--- src/rtl/fuel_pkg.sv ---
// Shared types and helpers for the fuel controller: round-state encoding,
// the fuel width and a saturating clamp for the signed fuel-update sum.
package fuel_pkg;

    localparam int FUEL_W = 7;

    typedef enum logic [1:0] {
        ST_IDLE   = 2'd0,
        ST_RUN    = 2'd1,
        ST_PAUSED = 2'd2,
        ST_EMPTY  = 2'd3
    } state_t;

    function automatic logic [FUEL_W-1:0] clamp_fuel(
        input logic signed [8:0]   v,
        input logic [FUEL_W-1:0]   max_v
    );
        if (v < 0) begin
            return '0;
        end else if (v > $signed({2'b00, max_v})) begin
            return max_v;
        end else begin
            return v[FUEL_W-1:0];
        end
    endfunction

endpackage

--- src/rtl/fuel_ctrl_tick_prescaler.sv ---
// Free-running 0..TICKS-1 counter: wrap pulses high for the one cycle the
// counter sits at TICKS-1 while enabled. clr wins over en and parks it at 0.
module tick_prescaler #(
    parameter int unsigned TICKS = 4
) (
    input  logic clk,
    input  logic rst_n,
    input  logic en,
    input  logic clr,
    output logic wrap
);

    localparam int CW = (TICKS > 1) ? $clog2(TICKS) : 1;

    logic [CW-1:0] cnt_q;
    logic [CW-1:0] cnt_d;

    always_comb begin
        wrap  = en && !clr && (cnt_q == CW'(TICKS - 1));
        cnt_d = cnt_q;
        if (clr) begin
            cnt_d = '0;
        end else if (en) begin
            cnt_d = wrap ? '0 : cnt_q + 1'b1;
        end
    end

    always_ff @(posedge clk or negedge rst_n) begin
        if (!rst_n) begin
            cnt_q <= '0;
        end else begin
            cnt_q <= cnt_d;
        end
    end

endmodule

--- src/rtl/fuel_ctrl.sv ---
// Round controller owning the fuel tank: sequences IDLE/RUN/PAUSED/EMPTY and
// merges drain, gradual refuel and crash penalties into one update per cycle.
module fuel_ctrl
    import fuel_pkg::*;
#(
    parameter int unsigned FUEL_MAX          = 96,
    parameter int unsigned DRAIN_TICKS       = 12500000,
    parameter int unsigned REFUEL_AMT        = 24,
    parameter int unsigned REFUEL_STEP_TICKS = 1250000,
    parameter int unsigned CRASH_PENALTY     = 8,
    parameter int unsigned LOW_THRESH        = 24,
    parameter int unsigned BLINK_TICKS       = 12500000
) (
    input  logic              clk,
    input  logic              rst_n,
    input  logic              start,
    input  logic              pause_tgl,
    input  logic              pickup,
    input  logic              crash,
    output logic [FUEL_W-1:0] fuel_width,
    output logic              low_fuel,
    output logic              warn_blink,
    output logic              time_out,
    output logic [1:0]        state,
    output logic              refuel_busy
);

    localparam logic [FUEL_W-1:0] FMAX = FUEL_W'(FUEL_MAX);
    localparam logic [FUEL_W-1:0] FLOW = FUEL_W'(LOW_THRESH);

    state_t            state_q, state_d;
    logic [FUEL_W-1:0] fuel_q, fuel_d;
    logic [FUEL_W-1:0] pend_q, pend_d;
    logic              low_q, low_d;
    logic              blink_q, blink_d;
    logic              to_q, to_d;

    logic              run;
    logic              reload;
    logic              drain_ev, step_ev, blink_ev;
    logic signed [8:0] sum;
    logic [FUEL_W-1:0] fuel_next;
    logic [7:0]        pend_add, room;
    logic [FUEL_W-1:0] pend_pick;

    assign run    = (state_q == ST_RUN);
    assign reload = start && ((state_q == ST_IDLE) || (state_q == ST_EMPTY));

    tick_prescaler #(.TICKS(DRAIN_TICKS)) u_drain (
        .clk   (clk),
        .rst_n (rst_n),
        .en    (run),
        .clr   (reload),
        .wrap  (drain_ev)
    );

    // Refuel timer only advances while something is queued; parked at 0 otherwise.
    tick_prescaler #(.TICKS(REFUEL_STEP_TICKS)) u_step (
        .clk   (clk),
        .rst_n (rst_n),
        .en    (run && (pend_q != '0)),
        .clr   (reload || (pend_q == '0)),
        .wrap  (step_ev)
    );

    tick_prescaler #(.TICKS(BLINK_TICKS)) u_blink (
        .clk   (clk),
        .rst_n (rst_n),
        .en    (run && low_q),
        .clr   (reload || !low_q),
        .wrap  (blink_ev)
    );

    always_comb begin
        sum       = 9'(fuel_q) + 9'(step_ev) - 9'(drain_ev)
                  - (crash ? 9'(CRASH_PENALTY) : 9'd0);
        fuel_next = clamp_fuel(sum, FMAX);
        pend_add  = 8'(pend_q) + 8'(REFUEL_AMT);
        room      = 8'(FMAX) - 8'(fuel_q);
        pend_pick = (pend_add < room) ? pend_add[FUEL_W-1:0] : room[FUEL_W-1:0];
    end

    always_ff @(posedge clk or negedge rst_n) begin
        if (!rst_n) begin
            state_q <= ST_IDLE;
        end else begin
            state_q <= state_d;
        end
    end

    always_comb begin
        state_d = state_q;
        case (state_q)
            ST_IDLE:   if (start) state_d = ST_RUN;
            ST_RUN: begin
                if (fuel_next == '0) begin
                    state_d = ST_EMPTY;
                end else if (pause_tgl) begin
                    state_d = ST_PAUSED;
                end
            end
            ST_PAUSED: if (pause_tgl) state_d = ST_RUN;
            ST_EMPTY:  if (start) state_d = ST_RUN;
            default:   state_d = ST_IDLE;
        endcase
    end

    always_comb begin
        fuel_d = fuel_q;
        pend_d = pend_q;
        case (state_q)
            ST_IDLE, ST_EMPTY: begin
                if (start) begin
                    fuel_d = FMAX;
                    pend_d = '0;
                end
            end
            ST_RUN: begin
                fuel_d = fuel_next;
                pend_d = pickup ? pend_pick : pend_q;
                if (step_ev && (pend_d != '0)) begin
                    pend_d = pend_d - 1'b1;
                end
                // Empty tank ends the round; a full tank discards any excess.
                if ((fuel_next == '0) || (fuel_next == FMAX)) begin
                    pend_d = '0;
                end
            end
            default: ;
        endcase

        low_d   = (fuel_q <= FLOW) && (state_q != ST_IDLE);
        blink_d = low_d ? (blink_ev ? !blink_q : blink_q) : 1'b0;
        to_d    = (state_d == ST_EMPTY);
    end

    always_ff @(posedge clk or negedge rst_n) begin
        if (!rst_n) begin
            fuel_q  <= FMAX;
            pend_q  <= '0;
            low_q   <= 1'b0;
            blink_q <= 1'b0;
            to_q    <= 1'b0;
        end else begin
            fuel_q  <= fuel_d;
            pend_q  <= pend_d;
            low_q   <= low_d;
            blink_q <= blink_d;
            to_q    <= to_d;
        end
    end

    assign fuel_width  = fuel_q;
    assign low_fuel    = low_q;
    assign warn_blink  = blink_q;
    assign time_out    = to_q;
    assign state       = state_q;
    assign refuel_busy = (pend_q != '0);

endmodule

--- config.mk ---
export PLATFORM = asap7
export DESIGN_NAME = fuel_ctrl
export DESIGN_NICKNAME = d
export VERILOG_FILES = /design/src/rtl/fuel_pkg.sv /design/src/rtl/fuel_ctrl_tick_prescaler.sv /design/src/rtl/fuel_ctrl.sv
export SDC_FILE = /design/constraint.sdc
export NUM_CORES = 1
export LEC_CHECK = 0
export ABC_AREA = 1
export BUFFER_PORTS_ARGS = -buffer_cell BUFx2_ASAP7_75t_R
export CELL_PAD_IN_SITES_DETAIL_PLACEMENT = 0
export CELL_PAD_IN_SITES_GLOBAL_PLACEMENT = 1
export CORE_ASPECT_RATIO = 0.75
export CORE_MARGIN = 1
export CORE_UTILIZATION = 25
export CORNER = TC
export DETAILED_ROUTE_END_ITERATION = 10
export GPL_TIMING_DRIVEN = 0
export PLACE_DENSITY_LB_ADDON = 0.1
export SLEW_MARGIN = 0
export SYNTH_ARGS = -nofsm -noshare
export SYNTH_HDL_FRONTEND = slang
export SYNTH_SLANG_ARGS = --single-unit
--- constraint.sdc ---
# times in ps, capacitances in fF
create_clock -name clk -period 580 [get_ports clk]
set_input_delay 116 -clock clk [delete_from_list [all_inputs] [get_ports clk]]
set_output_delay 116 -clock clk [all_outputs]
set_load 1 [all_outputs]
--- asap7_excerpts/config.mk ---
# From asap7/config.mk (excerpt)
# A value set with ?= is a default, which the design's own settings replace.
export DONT_USE_CELLS          = *x1p*_ASAP7* *xp*_ASAP7*
export DONT_USE_CELLS          += SDF* ICG*
export PLACE_DENSITY ?= 0.60
export MIN_ROUTING_LAYER       ?= M2
export MIN_CLK_ROUTING_LAYER   ?= M4
export MAX_ROUTING_LAYER       ?= M7
--- asap7_excerpts/tech.lef ---
# From asap7/lef/asap7_tech_1x_201209.lef (excerpt)
LAYER M2
  TYPE ROUTING ;
  DIRECTION HORIZONTAL ;
  WIDTH 0.018 ;
  PITCH 0.045 0.036 ;
END M2
LAYER M3
  TYPE ROUTING ;
  DIRECTION VERTICAL ;
  PITCH 0.036 ;
  WIDTH 0.018 ;
END M3
LAYER M4
  TYPE ROUTING ;
  DIRECTION HORIZONTAL ;
  PITCH 0.048 ;
  WIDTH 0.024 ;
END M4
LAYER M5
  TYPE ROUTING ;
  DIRECTION VERTICAL ;
  PITCH 0.048 ;
  WIDTH 0.024 ;
END M5
LAYER M6
  TYPE ROUTING ;
  DIRECTION HORIZONTAL ;
  PITCH 0.064 ;
  WIDTH 0.032 ;
END M6
LAYER M7
  TYPE ROUTING ;
  DIRECTION VERTICAL ;
  PITCH 0.064 ;
  WIDTH 0.032 ;
  TYPE ROUTING ;
  DIRECTION VERTICAL ;
END M7
# From asap7/lef/asap7sc7p5t_28_R_1x_220121a.lef (excerpt)
SITE asap7sc7p5t
  CLASS CORE ;
  SIZE 0.054 BY 0.270 ;
END asap7sc7p5t
--- asap7_excerpts/setRC.tcl ---
# From asap7/setRC.tcl (excerpt)
# kohm/um and fF/um, for estimates until the routed wires are extracted.
set_layer_rc -layer M2 -resistance 4.62311E-02 -capacitance 1.84542E-01
set_layer_rc -layer M3 -resistance 3.63251E-02 -capacitance 1.53955E-01
set_layer_rc -layer M4 -resistance 2.03083E-02 -capacitance 1.89434E-01
set_layer_rc -layer M5 -resistance 1.93005E-02 -capacitance 1.71593E-01
set_layer_rc -layer M6 -resistance 1.18619E-02 -capacitance 1.76146E-01
set_layer_rc -layer M7 -resistance 1.25311E-02 -capacitance 1.47030E-01
set_wire_rc -signal -resistance 3.23151E-02 -capacitance 1.73323E-01
set_wire_rc -clock -resistance 5.13971E-02 -capacitance 1.44549E-01
--- asap7_excerpts/cells.lib ---
/* Parts of the Liberty data used for synthesis and timing (excerpt, values as in the source).
   Cells: for some kinds of gate, the type with the most instances after synthesis of run 1. It also
   covers part of the worst setup path after layout of run 1. Some of that path's arcs have their
   delay table, with only the index points near the path's slews and loads. Of an arc's conditions,
   only those that set its delay on the path are kept. All files have the units and conditions of
   the first. Everything else is left out. */
/* asap7/lib/NLDM/asap7sc7p5t_INVBUF_RVT_TT_nldm_220122.lib.gz */
library (asap7sc7p5t_INVBUF_RVT_TT_nldm_211120) {
  delay_model : table_lookup;
  capacitive_load_unit (1,ff);
  leakage_power_unit : "1pW";
  time_unit : "1ps";
  voltage_unit : "1V";
  input_threshold_pct_fall : 50;
  input_threshold_pct_rise : 50;
  nom_temperature : 25;
  nom_voltage : 0.7;
  output_threshold_pct_fall : 50;
  output_threshold_pct_rise : 50;
  slew_lower_threshold_pct_fall : 10;
  slew_lower_threshold_pct_rise : 10;
  slew_upper_threshold_pct_fall : 90;
  slew_upper_threshold_pct_rise : 90;
  operating_conditions (PVT_0P7V_25C) {
    process : 1;
    temperature : 25;
    voltage : 0.7;
  }
  lu_table_template (delay_template_7x7_x1) {
    variable_1 : input_net_transition;
    variable_2 : total_output_net_capacitance;
  }
  cell (INVx1_ASAP7_75t_R) {
    area : 0.04374;
    leakage_power () {
      value : 51.1588;
    }
    pin (Y) {
      direction : output;
      function : "!A";
      timing () {
        related_pin : "A";
        timing_sense : negative_unate;
        timing_type : combinational;
        cell_fall (delay_template_7x7_x1) {
          index_1 ("20, 40");
          index_2 ("0.72, 1.44");
          values ( \
            "10.1061, 13.3743", \
            "13.269, 17.8226" \
          );
        }
      }
    }
    pin (A) {
      direction : input;
      capacitance : 0.619928;
    }
  }
}
/* asap7/lib/NLDM/asap7sc7p5t_OA_RVT_TT_nldm_211120.lib.gz */
library (asap7sc7p5t_OA_RVT_TT_nldm_211120) {
  lu_table_template (delay_template_7x7_x1) {
    variable_1 : input_net_transition;
    variable_2 : total_output_net_capacitance;
  }
  cell (OAI21x1_ASAP7_75t_R) {
    area : 0.11664;
    pin (Y) {
      direction : output;
      function : "(!A1 * !A2) + (!B)";
      timing () {
        related_pin : "B";
        timing_sense : negative_unate;
        timing_type : combinational;
        when : "(!A1 * A2)";
        cell_rise (delay_template_7x7_x1) {
          index_1 ("5, 10, 20");
          index_2 ("1.44, 2.88");
          values ( \
            "7.38164, 10.3578", \
            "9.22537, 12.1412", \
            "12.2765, 15.8883" \
          );
        }
      }
    }
    pin (A1) {
      direction : input;
      capacitance : 1.1124;
    }
    pin (A2) {
      direction : input;
      capacitance : 0.952497;
    }
    pin (B) {
      direction : input;
      capacitance : 1.25069;
    }
  }
}
/* asap7/lib/NLDM/asap7sc7p5t_SEQ_RVT_TT_nldm_220123.lib */
library (asap7sc7p5t_SEQ_RVT_TT_nldm_220123) {
  cell (DFFASRHQNx1_ASAP7_75t_R) {
    area : 0.37908;
    leakage_power () {
      value : 288.555;
    }
    pin (QN) {
      direction : output;
      function : "IQN";
    }
    pin (CLK) {
      direction : input;
      capacitance : 0.462899;
    }
    pin (D) {
      direction : input;
      capacitance : 0.561679;
    }
    pin (RESETN) {
      direction : input;
      capacitance : 0.73979;
    }
    pin (SETN) {
      direction : input;
      capacitance : 1.07945;
    }
    ff (IQN,IQNN) {
      clear : "!SETN";
      clocked_on : "CLK";
      next_state : "!D";
      preset : "!RESETN";
    }
  }
}
/* asap7/lib/NLDM/asap7sc7p5t_SIMPLE_RVT_TT_nldm_211120.lib.gz */
library (asap7sc7p5t_SIMPLE_RVT_TT_nldm_211120) {
  lu_table_template (delay_template_7x7_x1) {
    variable_1 : input_net_transition;
    variable_2 : total_output_net_capacitance;
  }
  cell (AND3x1_ASAP7_75t_R) {
    area : 0.08748;
    leakage_power () {
      value : 100.76;
    }
    pin (Y) {
      direction : output;
      function : "(A * B * C)";
    }
    pin (A) {
      direction : input;
      capacitance : 0.589755;
    }
    pin (B) {
      direction : input;
      capacitance : 0.553015;
    }
    pin (C) {
      direction : input;
      capacitance : 0.55229;
    }
  }
  cell (NAND2x1_ASAP7_75t_R) {
    area : 0.08748;
    leakage_power () {
      value : 91.2355;
    }
    pin (Y) {
      direction : output;
      function : "(!A) + (!B)";
    }
    pin (A) {
      direction : input;
      capacitance : 0.990183;
    }
    pin (B) {
      direction : input;
      capacitance : 0.990331;
    }
  }
  cell (NAND3x1_ASAP7_75t_R) {
    area : 0.16038;
    pin (Y) {
      direction : output;
      function : "(!A) + (!B) + (!C)";
      timing () {
        related_pin : "C";
        timing_sense : negative_unate;
        timing_type : combinational;
        cell_rise (delay_template_7x7_x1) {
          index_1 ("10, 20");
          index_2 ("2.88, 5.76");
          values ( \
            "24.9986, 36.5961", \
            "28.6298, 40.2917" \
          );
        }
      }
    }
    pin (A) {
      direction : input;
      capacitance : 1.29358;
    }
    pin (B) {
      direction : input;
      capacitance : 1.26033;
    }
    pin (C) {
      direction : input;
      capacitance : 1.208;
    }
  }
  cell (NOR2x1_ASAP7_75t_R) {
    area : 0.08748;
    leakage_power () {
      value : 82.0628;
    }
    pin (Y) {
      direction : output;
      function : "(!A * !B)";
    }
    pin (A) {
      direction : input;
      capacitance : 1.00136;
    }
    pin (B) {
      direction : input;
      capacitance : 1.01718;
    }
  }
  cell (NOR2x2_ASAP7_75t_R) {
    area : 0.1458;
    pin (Y) {
      direction : output;
      function : "(!A * !B)";
      timing () {
        related_pin : "A";
        timing_sense : negative_unate;
        timing_type : combinational;
        cell_rise (delay_template_7x7_x1) {
          index_1 ("20, 40");
          index_2 ("5.76, 11.52");
          values ( \
            "22.3175, 33.6461", \
            "27.1956, 38.9716" \
          );
        }
      }
    }
    pin (A) {
      direction : input;
      capacitance : 1.93079;
    }
    pin (B) {
      direction : input;
      capacitance : 2.05083;
    }
  }
  cell (XNOR2x2_ASAP7_75t_R) {
    area : 0.16038;
    pin (Y) {
      direction : output;
      function : "(A * B) + (!A * !B)";
      timing () {
        related_pin : "B";
        timing_sense : negative_unate;
        timing_type : combinational;
        when : "!A";
        cell_fall (delay_template_7x7_x1) {
          index_1 ("10, 20");
          index_2 ("1.44, 2.88, 5.76");
          values ( \
            "35.6131, 39.2336, 45.1802", \
            "38.2382, 41.883, 47.8217" \
          );
        }
      }
    }
    pin (A) {
      direction : input;
      capacitance : 0.972655;
    }
    pin (B) {
      direction : input;
      capacitance : 0.940348;
    }
  }
}
[Cells and area after synthesis of run 1, for the excerpt's cell types]
Instances and area
  INVx1: number 127, area of all instances 5.555 sq um
  DFFASRHQNx1: number 88, area of all instances 33.359 sq um
  NOR2x1: number 77, area of all instances 6.736 sq um
  NAND2x1: number 72, area of all instances 6.299 sq um
  AND3x1: number 69, area of all instances 6.036 sq um
  OAI21x1: number 43, area of all instances 5.016 sq um
  NAND3x1: number 11, area of all instances 1.764 sq um
  NOR2x2: number 4, area of all instances 0.583 sq um
  XNOR2x2: number 2, area of all instances 0.321 sq um
  other types (34): number 225, area of all instances 25.384 sq um
  all cells: number 718, area of all instances 91.052 sq um

[Slew, load and delay along the final worst setup path of run 1]
Extracted parasitics: loads include the wires, and delays are computed at the effective capacitance, not at the whole load.
Launch
  path kind: register -> register
  clock arrival at the launching flip-flop: 57.8 ps
Arcs
  DFFASRHQNx1: timing arc CLK to QN, edges rise to fall, input wire delay 0.0 ps, input slew 19.7 ps, load 3.71 fF, cell delay 75.9 ps, output arrival 133.7 ps
  INVx4: timing arc A to Y, edges fall to rise, input wire delay 0.3 ps, input slew 44.8 ps, load 4.91 fF, cell delay 19.0 ps, output arrival 153.0 ps
  NOR2x2: timing arc B to Y, edges rise to fall, input wire delay 0.9 ps, input slew 23.8 ps, load 7.94 fF, cell delay 23.9 ps, output arrival 177.9 ps
  AND3x1: timing arc C to Y, edges fall to fall, input wire delay 2.5 ps, input slew 43.6 ps, load 1.42 fF, cell delay 29.3 ps, output arrival 209.7 ps
  NAND3x1: timing arc C to Y, edges fall to rise, input wire delay 0.2 ps, input slew 13.8 ps, load 3.01 fF, cell delay 26.8 ps, output arrival 236.6 ps
  INVx1: timing arc A to Y, edges rise to fall, input wire delay 0.3 ps, input slew 38.9 ps, load 1.19 fF, cell delay 16.0 ps, output arrival 252.9 ps
  AOI21x1: timing arc A1 to Y, edges fall to rise, input wire delay 0.1 ps, input slew 17.5 ps, load 2.55 fF, cell delay 20.2 ps, output arrival 273.2 ps
  NOR3x1: timing arc C to Y, edges rise to fall, input wire delay 0.2 ps, input slew 30.1 ps, load 3.20 fF, cell delay 29.0 ps, output arrival 302.3 ps
  NAND2x2: timing arc A to Y, edges fall to rise, input wire delay 0.4 ps, input slew 37.3 ps, load 2.59 fF, cell delay 23.5 ps, output arrival 326.2 ps
  FAx1: timing arc A to CON, edges rise to fall, input wire delay 0.2 ps, input slew 24.1 ps, load 1.97 fF, cell delay 26.9 ps, output arrival 353.3 ps
  INVx1: timing arc A to Y, edges fall to rise, input wire delay 0.2 ps, input slew 38.9 ps, load 0.98 fF, cell delay 17.2 ps, output arrival 370.8 ps
  NOR2x1: timing arc A to Y, edges rise to fall, input wire delay 0.0 ps, input slew 19.1 ps, load 0.91 fF, cell delay 14.1 ps, output arrival 384.9 ps
  INVx1: timing arc A to Y, edges fall to rise, input wire delay 0.1 ps, input slew 13.7 ps, load 0.61 fF, cell delay 9.2 ps, output arrival 394.2 ps
  OA21x2: timing arc A1 to Y, edges rise to rise, input wire delay 0.0 ps, input slew 9.7 ps, load 1.85 fF, cell delay 23.4 ps, output arrival 417.7 ps
  XNOR2x2: timing arc B to Y, edges rise to fall, input wire delay 0.3 ps, input slew 14.1 ps, load 2.49 fF, cell delay 39.2 ps, output arrival 457.2 ps
  NAND2x1: timing arc A to Y, edges fall to rise, input wire delay 0.2 ps, input slew 15.8 ps, load 1.79 fF, cell delay 18.6 ps, output arrival 476.0 ps
  OAI21x1: timing arc A2 to Y, edges rise to fall, input wire delay 0.1 ps, input slew 23.2 ps, load 1.45 fF, cell delay 14.0 ps, output arrival 490.1 ps
  OAI21x1: timing arc B to Y, edges fall to rise, input wire delay 0.2 ps, input slew 18.9 ps, load 1.78 fF, cell delay 12.7 ps, output arrival 503.0 ps
  NOR2x1: timing arc B to Y, edges rise to fall, input wire delay 0.1 ps, input slew 26.9 ps, load 2.06 fF, cell delay 18.8 ps, output arrival 522.0 ps
  NOR2x2: timing arc A to Y, edges fall to rise, input wire delay 0.2 ps, input slew 22.5 ps, load 9.12 fF, cell delay 27.2 ps, output arrival 549.4 ps
  INVx3: timing arc A to Y, edges rise to fall, input wire delay 4.9 ps, input slew 50.7 ps, load 3.74 fF, cell delay 17.4 ps, output arrival 571.7 ps
  OAI22x1: timing arc A2 to Y, edges fall to rise, input wire delay 0.3 ps, input slew 20.4 ps, load 0.85 fF, cell delay 15.3 ps, output arrival 587.3 ps
At the end point
  arrival: 587.4 ps
  data required time: 617.6 ps
  setup slack: 30.2 ps

==> metrics, run 1 <==
status=finished, final reports clean; Worst-Margin Slew=101 ps; number of cells on the worst hold path=1; Routed WL per cell=2.04 microns; Fin Setup TNS=0 ps; most frequent cells in the layout=INVx1 (126), DFFASRHQNx1 (88), TIEHIx1 (88); switching component of the power=358 uW; capturing point of the worst reg2reg path=pend_q[0]; CTS max path bufs=2; hold path start=u_step.cnt_q[20]; most common cell after layout, fill and taps aside=INVx1; Avg Cell Area, Syn=0.127 sq um; Clock Skews=4.30 ps; Crit. End Element=flop; die width=24.0 microns; worst-case reg-to-reg path depth=21; RSZ-0062 raised after global routing=false; Peak VDD IR=0.00405 V; largest net degree at the start of global routing=39; Synth Register Bits=88; layout cell share with drive strength beyond 1=20.0%; Final WS setup=30.2 ps; Gate Count Post-Synth=718; Yosys warning total=1; Final nets=860; worst relative slew slack=68.5%; post-route minimum period=550 ps; CP peak stage delay=76 ps; total die area=445 sq um; sequential share of the synthesized area=36.6%; Synth Cell Area=91.1 sq um; Sink Count=88; H-Tree Depth=3; clock slew at reported path FFs=20 ps; Ports=19; vias per cell=6.51; CP Cell Sequence=INVx4 -> NOR2x2 -> AND3x1 -> NAND3x1 -> INVx1 -> AOI21x1 -> NOR3x1 -> NAND2x2 -> FAx1 -> INVx1 -> NOR2x1 -> INVx1 -> OA21x2 -> XNOR2x2 -> NAND2x1 -> OAI21x1 -> OAI21x1 -> NOR2x1 -> NOR2x2 -> INVx3 -> OAI22x1; Post-CTS Hold Fix Bufs=0; CP required=618 ps; CP arrival=587 ps; FF-to-FF Start=state[1]; first-pass iteration count of the detailed router=4; max cap viols=0; hpwl dp=1520 microns; die extent in y=18.5 microns; maximum fanout along the worst path=7; drc violations=0; Iter 0 DRT Violations=112; DR WL M4=92 microns; Cell Rows=60; core footprint=356 sq um; Worst Hold End=u_step.cnt_q[20]; Synth area leaders=DFFASRHQNx1 (37%), NOR2x1 (7.4%), NAND2x1 (6.9%); Fmax achieved=1820 MHz; final hold vios=0; TritonCTS buffer count=9; fin crit share=94.8%; gpl congestion=0.527; first-pass GRT wire length=3150 microns; Area Overhead vs Synth=15.1%; clock power share=19.9%; TritonCTS clock tree=built; Switching Share=50.1%; Setup crit start kind=flop; routed wl M3=859 microns; internal power=357 uW; dpl cells=946; worst skew pair latency=59 ps; Final ANT Viol Nets=0; port bufs=18; Leak Pwr=0.0763 uW; GRT Util Overall=5.57%; WL M2=1020 microns; worst min-delay path class=reg -> reg; pwr dens=6830 nW/um^2; Netlist cell types=43; share of the synthesized area in the top cell type=36.6%; CP most frequent cell=INVx1; hold_ws=65.1 ps; FFs w/ async S/R, synth=100%; final wirelength=1990 microns; Synth area leader=DFFASRHQNx1; starting density of the core=25.6%; number of global-route vias before repair=5,839; Vias=6,368; CP Class=reg -> reg; Synth Flop Type=DFFASRHQNx1; gr ovfl total=0; crit path max-delay cell type=DFFASRHQNx1; post-route non-filler standard cell count=978; Place WS=-12.5 ps; r2r setup slk=30 ps; fill cell count=1,701; Slew Limit Fails=0; setup violators final=0; Sequential Power Share=20.3%; CTS root buffer=BUFx8; total power=715 uW; Comb pwr share=59.8%; diodes inserted=0
[routing by layer]
| metal | global-route usage (%) | up-vias | part of all wire, % |
|---|---|---|---|
| M7 | 0 | - | 0 |
| M6 | 0 | 0 | 0 |
| M5 | 1.03 | 0 | 1.4 |
| M4 | 1.64 | 25 | 4.6 |
| M3 | 9.67 | 157 | 43 |
| M2 | 15.1 | 3666 | 51 |
| M1 | - | 2520 | - |
[synth_stat cells, types with 5 or more instances]
cell           n
INVx1        127
AND5x1        12
NOR2x1        77
NAND2x1       72
NAND3x1       11
AOI21x1       21
OAI21x1       43
BUFx2          8
AO21x1        23
OA21x2        17
OR3x1         18
NAND2x2        5
AND4x1         7
AND3x1        69
DFFASRHQNx1   88
NOR3x1         5
XOR2x2        23
OR4x1          8
OA211x2       11
AND2x2        26
[stage by stage]
stage          utilization [%]  instance area, sq um
2_1_floorplan                -                  94.9
3_3_place_gp              28.0                  99.7
3_5_place_dp              28.3                   101
4_1_cts                   29.1                   103
5_1_grt                   29.4                   105
6_report                  29.4                   105
[power by group through the flow]
stage          sequential (uW)  clock [uW]  combinational (uW)
6_report                   145         142                 428
5_1_grt                    147         153                 455
4_1_cts                    146         147                 418
3_5_place_dp               149           0                 415
3_3_place_gp               149           0                 412
2_1_floorplan              146           0                 351
[state kept, by name (all words and copies together), names as in the netlist]
name / count
u_step.cnt_q: 21
state: 2
time_out: 1
u_drain.cnt_q: 24
u_blink.cnt_q: 24
warn_blink: 1
low_fuel: 1
fuel_width: 7
pend_q: 7
[area by class of cell]
type	count	area, sq um	share of cell area [%]
multi-input combinational	481	50.4	48.1
sequential	88	33.4	31.8
tap	120	3.50	3.34
timing repair buffer	37	3.81	3.63
tie	88	3.85	3.67
clock inverter	6	0.816	0.779
inverter	135	6.14	5.86
buffer	13	1.20	1.14
clock buffer	10	1.78	1.70
[repair_timing]
item	in CTS	in global routing
endpoints found under the setup margin	6	7
setup buffers	1	15
pin swaps	0	11
resized for setup	0	3
[logic make-up (layout without fill, tap and decap cells)]
logic type / after synthesis / count (layout) / share of synthesized area, %
simple gates: 322 / 322 / 34.0
other cells: 1 / 88 / 0.0480
buf+inv: 148 / 201 / 8.02
xor+xnor: 27 / 27 / 4.79
fa+ha+maj: 1 / 1 / 0.224
flops: 88 / 88 / 36.6
compound gates: 131 / 131 / 16.3
[how the worst max path moves through the flow]
| stage | start | endpoint | cells after the start |
|---|---|---|---|
| 6_report | state[1] | pend_q[0] | 21 |
| 5_1_grt | state[1] | pend_q[0] | 21 |
| 4_1_cts | state[1] | pend_q[0] | 22 |
| 3_5_place_dp | state[1] | pend_q[0] | 22 |
| 3_3_place_gp | state[1] | pend_q[4] | 22 |
| 2_1_floorplan | state[1] | pend_q[0] | 23 |
[worst max-delay path: cells and delay by family, from the launching register on]
kind / cells / cell delay [ps]
flops: 1 / 76
simple gates: 9 / 211
compound gates: 5 / 86
xor+xnor: 1 / 39
buf+inv: 5 / 79
fa+ha+maj: 1 / 27
Note: power is estimated with default switching activity, not from simulation.
==> run 2: changes to the inputs <==
--- a/config.mk
+++ b/config.mk
@@ -13,9 +13,12 @@
 export CORE_MARGIN = 1
 export CORE_UTILIZATION = 25
 export CORNER = TC
+export CTS_BUF_LIST = BUFx16f_ASAP7_75t_R
 export DETAILED_ROUTE_END_ITERATION = 10
 export GPL_TIMING_DRIVEN = 0
+export MAX_ROUTING_LAYER = M5
 export PLACE_DENSITY_LB_ADDON = 0.1
+export SKIP_LAST_GASP = 1
 export SLEW_MARGIN = 0
 export SYNTH_ARGS = -nofsm -noshare
 export SYNTH_HDL_FRONTEND = slang
==> run 2 against run 1 <==
  * Flip-flop and latch count did not move
  * Count of clock-buffer cells in the layout decreased by 1
  * Hold slack gained 0.41 ps
  * Clock skew decreased by 0.22 ps
  * Critical endpoint unchanged
  * Largest cell class unchanged
==> metrics, run 2 (synthesis gave the netlist of run 1 again) <==
hold_ws=65.5 ps; core footprint=356 sq um; die extent in y=18.5 microns; crit path max-delay cell type=DFFASRHQNx1; max cap viols=0; Iter 0 DRT Violations=108; Cell Rows=60; RSZ-0062 raised after global routing=false; CTS max path bufs=2; CP required=608 ps; Leak Pwr=0.0787 uW; GRT Util Overall=7.26%; Place WS=-12.7 ps; first-pass iteration count of the detailed router=4; worst skew pair latency=51 ps; worst relative slew slack=68.4%; Largest regs=u_blink.cnt_q (24), u_drain.cnt_q (24), u_step.cnt_q (21); largest net degree at the start of global routing=39; CP Cell Sequence=INVx4 -> NOR2x2 -> AND3x1 -> NAND3x1 -> INVx1 -> AOI21x1 -> NOR3x1 -> NAND2x2 -> FAx1 -> INVx1 -> NOR2x1 -> INVx1 -> OA21x2 -> XNOR2x2 -> NAND2x1 -> OAI21x1 -> OAI21x1 -> NOR2x1 -> NOR2x2 -> INVx3 -> OAI22x1; hpwl dp=1520 microns; final hold vios=0; starting density of the core=25.6%; total die area=445 sq um; setup violators final=0; most frequent cells in the layout=INVx1 (126), DFFASRHQNx1 (88), TIEHIx1 (88); final wirelength=1990 microns; H-Tree Depth=3; Sink Count=88; CP most frequent cell=INVx1; TritonCTS buffer count=9; Peak VDD IR=0.00407 V; gr ovfl total=0; Fmax achieved=1820 MHz; die width=24.0 microns; CP Class=reg -> reg; Final ANT Viol Nets=0; pwr dens=7290 nW/um^2; Crit. End Element=flop; Final nets=861; CP arrival=576 ps; Area Overhead vs Synth=16.5%; layout cell share with drive strength beyond 1=20.1%; number of global-route vias before repair=5,832; vias per cell=6.50; Vias=6,366; Clock Skews=4.08 ps; status=finished, final reports clean; clock slew at reported path FFs=13 ps; Ports=19; Routed WL per cell=2.03 microns; gpl congestion=0.578; total power=773 uW; TritonCTS clock tree=built; Slew Limit Fails=0; CP peak stage delay=74 ps; worst min-delay path class=reg -> reg; Final WS setup=32.0 ps; most common cell after layout, fill and taps aside=INVx1; fin crit share=94.5%; maximum fanout along the worst path=7; Setup crit start kind=flop; diodes inserted=0; first-pass GRT wire length=3150 microns; CTS root buffer=BUFx16f; drc violations=0; Worst-Margin Slew=101 ps; post-route minimum period=548 ps; port bufs=18
==> run 2: changes by cell type in the layout (fill, tap and decap cells not counted), sizes merged <==
cell  before  now
INV      140  141
==> run 2: worst max-delay path, delay by kind of cell (launching register included) <==
family,cells,cell delay [ps]
simple gates,9,211
xor+xnor,1,39
buf+inv,5,78
fa+ha+maj,1,26
compound gates,5,86
flops,1,74
==> run 2: layer usage <==
metal | vias up | track usage (%) | routed length, microns
M7 | - | - | 0
M5 | 0 | 1.03 | 27
M1 | 2523 | - | -
M6 | 0 | - | 0
M3 | 142 | 9.67 | 856
M2 | 3675 | 15.1 | 1030
M4 | 26 | 1.64 | 78
==> run 2: report_power, final <==
group          leakage [uW]  switching (uW)  internal [uW]
registers            0.0127            15.7            131
logic                0.0605             267            161
clock network       0.00541            86.0            113
total                0.0787             369            405
==> run 2: cell type report <==
class | instances | area [sq um]
Buffer | 13 | 1.20
Clock buffer | 9 | 2.89
Clock inverter | 7 | 0.875
Fill cell | 1692 | 250
Inverter | 135 | 6.14
Multi-Input combinational cell | 481 | 50.4
Sequential cell | 88 | 33.4
Tap cell | 120 | 3.50
Tie cell | 88 | 3.85
Timing Repair Buffer | 38 | 3.89
==> run 2: stage by stage <==
stage / cells / util (%) / area [sq um] / TNS [ps]
floorplan: 805 / - / 94.9 / 0
global placement: 943 / 28.0 / 99.7 / -57.5
detailed placement: 946 / 28.3 / 101 / -60.8
CTS: 963 / 29.4 / 105 / 0
global route: 979 / 29.8 / 106 / 0
finish: 979 / 29.8 / 106 / 0
==> run 2: worst paths after layout <==
path	start	to	slack, ps	cells after the start
worst max-delay path	state[1]	pend_q[0]	32	21
worst min-delay path	u_step.cnt_q[20]	u_step.cnt_q[20]	65	1
worst max register to register	state[1]	pend_q[0]	32	21
worst min register to register	u_step.cnt_q[20]	u_step.cnt_q[20]	65	1
max in group asynchronous	rst_n	state[1]	409	4
min in group asynchronous	rst_n	u_drain.cnt_q[10]	82	2
==> run 2: repair_timing <==
| action | CTS | global route |
|---|---|---|
| gates resized for setup | 0 | 3 |
| cloned | 0 | 0 |
| pin swaps | 0 | 11 |
| setup buffers | 1 | 16 |
| setup endpoints to repair | 6 | 7 |
| hold buffers | 0 | 0 |
| endpoints found under the hold margin | 0 | 0 |
==> run 3: changes to the inputs <==
--- a/config.mk
+++ b/config.mk
@@ -5,7 +5,6 @@
 export SDC_FILE = /design/constraint.sdc
 export NUM_CORES = 1
 export LEC_CHECK = 0
-export ABC_AREA = 1
 export BUFFER_PORTS_ARGS = -buffer_cell BUFx2_ASAP7_75t_R
 export CELL_PAD_IN_SITES_DETAIL_PLACEMENT = 0
 export CELL_PAD_IN_SITES_GLOBAL_PLACEMENT = 1
==> run 3 against run 2 <==
  * The run now ends with setup timing unresolved
  * First-iteration DRC count grew 89%
  * Cell area grew 0.26%
  * Critical endpoint is now pend_q[3]
  * Routed wire length grew 13%
  * Sequential share of layout area shrank 0.082 points
  * Highest routed layer unchanged
  * Synthesized cell count shrank 7.1%
  * Die area grew 0.46%
  * Combinational power grew 14%
==> metrics, run 3 <==
gr ovfl total=0; H-Tree Depth=3; number of cells on the worst hold path=1; gpl congestion=0.639; FFs w/ async S/R, synth=100%; Simple-Gate Fraction of Synth Area=34.6%; GRT Util Overall=8.00%; TritonCTS clock tree=built; CTS root buffer=BUFx16f; Final nets=808; TritonCTS buffer count=9; hpwl dp=1690 microns; pwr dens=7810 nW/um^2; Vias=6,806; Synth Cell Area=91.5 sq um; setup violators final=11; Area Overhead vs Synth=16.2%; total die area=447 sq um; Place WS=-114 ps; synth cell count leaders=DFFASRHQNx1 (88), AND3x1 (65), NAND2x1 (57); diodes inserted=0; die width=24.1 microns; placed inst area=101 sq um; largest net degree at the start of global routing=40; Synth area leaders=DFFASRHQNx1 (36%), AND3x1 (6.2%), NAND2x1 (5.4%); most common cell in the synthesized netlist=DFFASRHQNx1; vias per cell=7.34; post-route non-filler standard cell count=927; Slew Limit Fails=0; clock slew at reported path FFs=12 ps; capturing point of the worst reg2reg path=pend_q[3]; fill cell count=1,715; Sink Count=88; layout cell share with drive strength beyond 1=28.6%; fin crit share=110%; Avg Cell Area, Syn=0.137 sq um; worst min-delay path class=reg -> reg; port bufs=17; adder-cell share of the synthesized area=0.510%; dpl cells=895; Final ANT Viol Nets=0; Ports=19; Cell Rows=61; share of the synthesized area in the top cell type=36.5%; maximum fanout along the worst path=5; hold path start=low_fuel; Clock Skews=4.33 ps; post-route minimum period=638 ps; Leak Pwr=0.0794 uW; Synth Register Bits=88; Post-CTS Hold Fix Bufs=0; starting density of the core=25.2%; Synth area leader=DFFASRHQNx1; number of global-route vias before repair=6,086; final wirelength=2250 microns; Fmax achieved=1570 MHz; r2r setup slk=-58 ps; core footprint=363 sq um; Largest regs=u_blink.cnt_q (24), u_drain.cnt_q (24), u_step.cnt_q (21); largest family of logic cells by synthesized area=simple AND/OR/NAND/NOR gates; Setup crit start kind=flop; die extent in y=18.6 microns; Gate Count Post-Synth=667; Worst-Margin Slew=109 ps; Yosys warning total=1; total power=830 uW; worst skew pair latency=50 ps; first-pass iteration count of the detailed router=4; drc violations=0; Peak VDD IR=0.00268 V; Netlist cell types=40; Final WS setup=-58.1 ps; FF-to-FF Start=u_drain.cnt_q[2]; compound-cell area share of the yosys netlist=17.3%; CP Class=reg -> reg; max cap viols=0; status=finished with violations; most frequent cells in the layout=DFFASRHQNx1 (88), TIEHIx1 (88), AND3x1 (64); Crit. End Element=flop; worst-case reg-to-reg path depth=17; Final Instance Area=106 sq um; Synth Flop Type=DFFASRHQNx1; CP required=623 ps; Routed WL per cell=2.43 microns; CP arrival=681 ps; Worst Hold End=u_blink.cnt_q[20]; RSZ-0062 raised after global routing=true; Iter 0 DRT Violations=204; Fin Setup TNS=-470 ps; CTS max path bufs=2; sequential share of the synthesized area=36.5%; worst relative slew slack=66.0%; violated checks=setup timing; final hold vios=0; XOR/XNOR Fraction of Synth Area=6.50%; first-pass GRT wire length=3430 microns
==> run 3: cell count changes in the layout (fill, tap and decap cells not counted), sizes merged, moves of 7 or more <==
| cell | delta |
|---|---|
| AND2 | +22 |
| AND4 | +9 |
| BUF | +11 |
| INV | -88 |
| NAND2 | -20 |
| NAND3 | -7 |
| NOR2 | -61 |
| OA21 | -8 |
| OAI21 | -19 |
| OR2 | +22 |
| OR3 | +30 |
| OR4 | +12 |
| OR5 | +18 |
| XNOR2 | +16 |
==> run 3: metal layers <==
metal | routed length [microns] | vias up | GRT usage, %
M1 | - | 2576 | -
M2 | 1130 | 3984 | 16.6
M3 | 976 | 218 | 10.7
M4 | 107 | 28 | 1.70
M5 | 35 | 0 | 1.11
M6 | 0 | 0 | -
M7 | 0 | - | -
==> run 3: critical path, stage by stage (launching register included) <==
cell,delay [ps]
DFFASRHQNx1,75
OR4x1,49
OR3x1,37
OR5x1,50
AO21x2,33
NAND2x2,14
FAx1,28
XNOR2x2,37
XNOR2x2,37
OR4x1,39
AO211x2,24
OA31x2,28
AND3x1,18
OR5x1,55
BUFx3,29
AND2x4,22
AO32x1,32
AO211x2,24
==> run 3: power breakdown <==
group / switching, uW / total, uW / internal [uW]
combinational: 277 / 486 / 209
clock: 77.7 / 188 / 110
sequential: 18.0 / 156 / 138
total: 373 / 830 / 457
==> run 3: final cells by class <==
| class | instances | area, sq um | share of cell area (%) |
|---|---|---|---|
| multi-input cells | 504 | 54.4 | 51.2 |
| flip-flops and latches | 88 | 33.4 | 31.4 |
| tie cells | 88 | 3.85 | 3.62 |
| well taps | 122 | 3.56 | 3.35 |
| repair buffers | 36 | 3.50 | 3.29 |
| clock buffers | 9 | 2.89 | 2.71 |
| inverters | 48 | 2.14 | 2.02 |
| plain buffers | 26 | 1.98 | 1.86 |
| clock inverters | 6 | 0.656 | 0.617 |
==> run 3: worst max-delay path by stage <==
stage | start | endpoint | slack, ps | depth (start not counted)
after global routing | u_drain.cnt_q[0] | time_out | -75 | 17
after global placement | u_drain.cnt_q[0] | time_out | -115 | 18
after detailed placement | u_drain.cnt_q[0] | time_out | -114 | 18
final | u_drain.cnt_q[2] | pend_q[3] | -58 | 17
after floorplan | u_drain.cnt_q[0] | pend_q[0] | -66 | 18
after CTS | u_drain.cnt_q[0] | time_out | -71 | 18
==> run 3: logic make-up (layout without fill, tap and decap cells) <==
logic type / Yosys count / count (layout)
xor gates and xnor gates: 37 / 37
other: 1 / 88
DFF: 88 / 88
buffers and inverters: 75 / 125
AOI/OAI and AO/OA: 126 / 126
and+or+nand+nor: 337 / 338
adders and majority gates: 3 / 3
==> run 3: through the flow <==
step                utilization (%)  hold slack, ps
detailed placement             27.8            58.3
floorplan                         -            56.8
finish                         29.3            57.4
global placement               27.6            58.1
global route                   29.3            59.9
CTS                            29.2            57.9
==> run 3: what timing repair did <==
item | CTS | global route
gates cloned | 1 | 0
hold endpoints to repair | 0 | 0
setup buffers | 15 | 2
endpoints found under the setup margin | 15 | 13
resized for setup | 3 | 6
pin swaps | 15 | 17
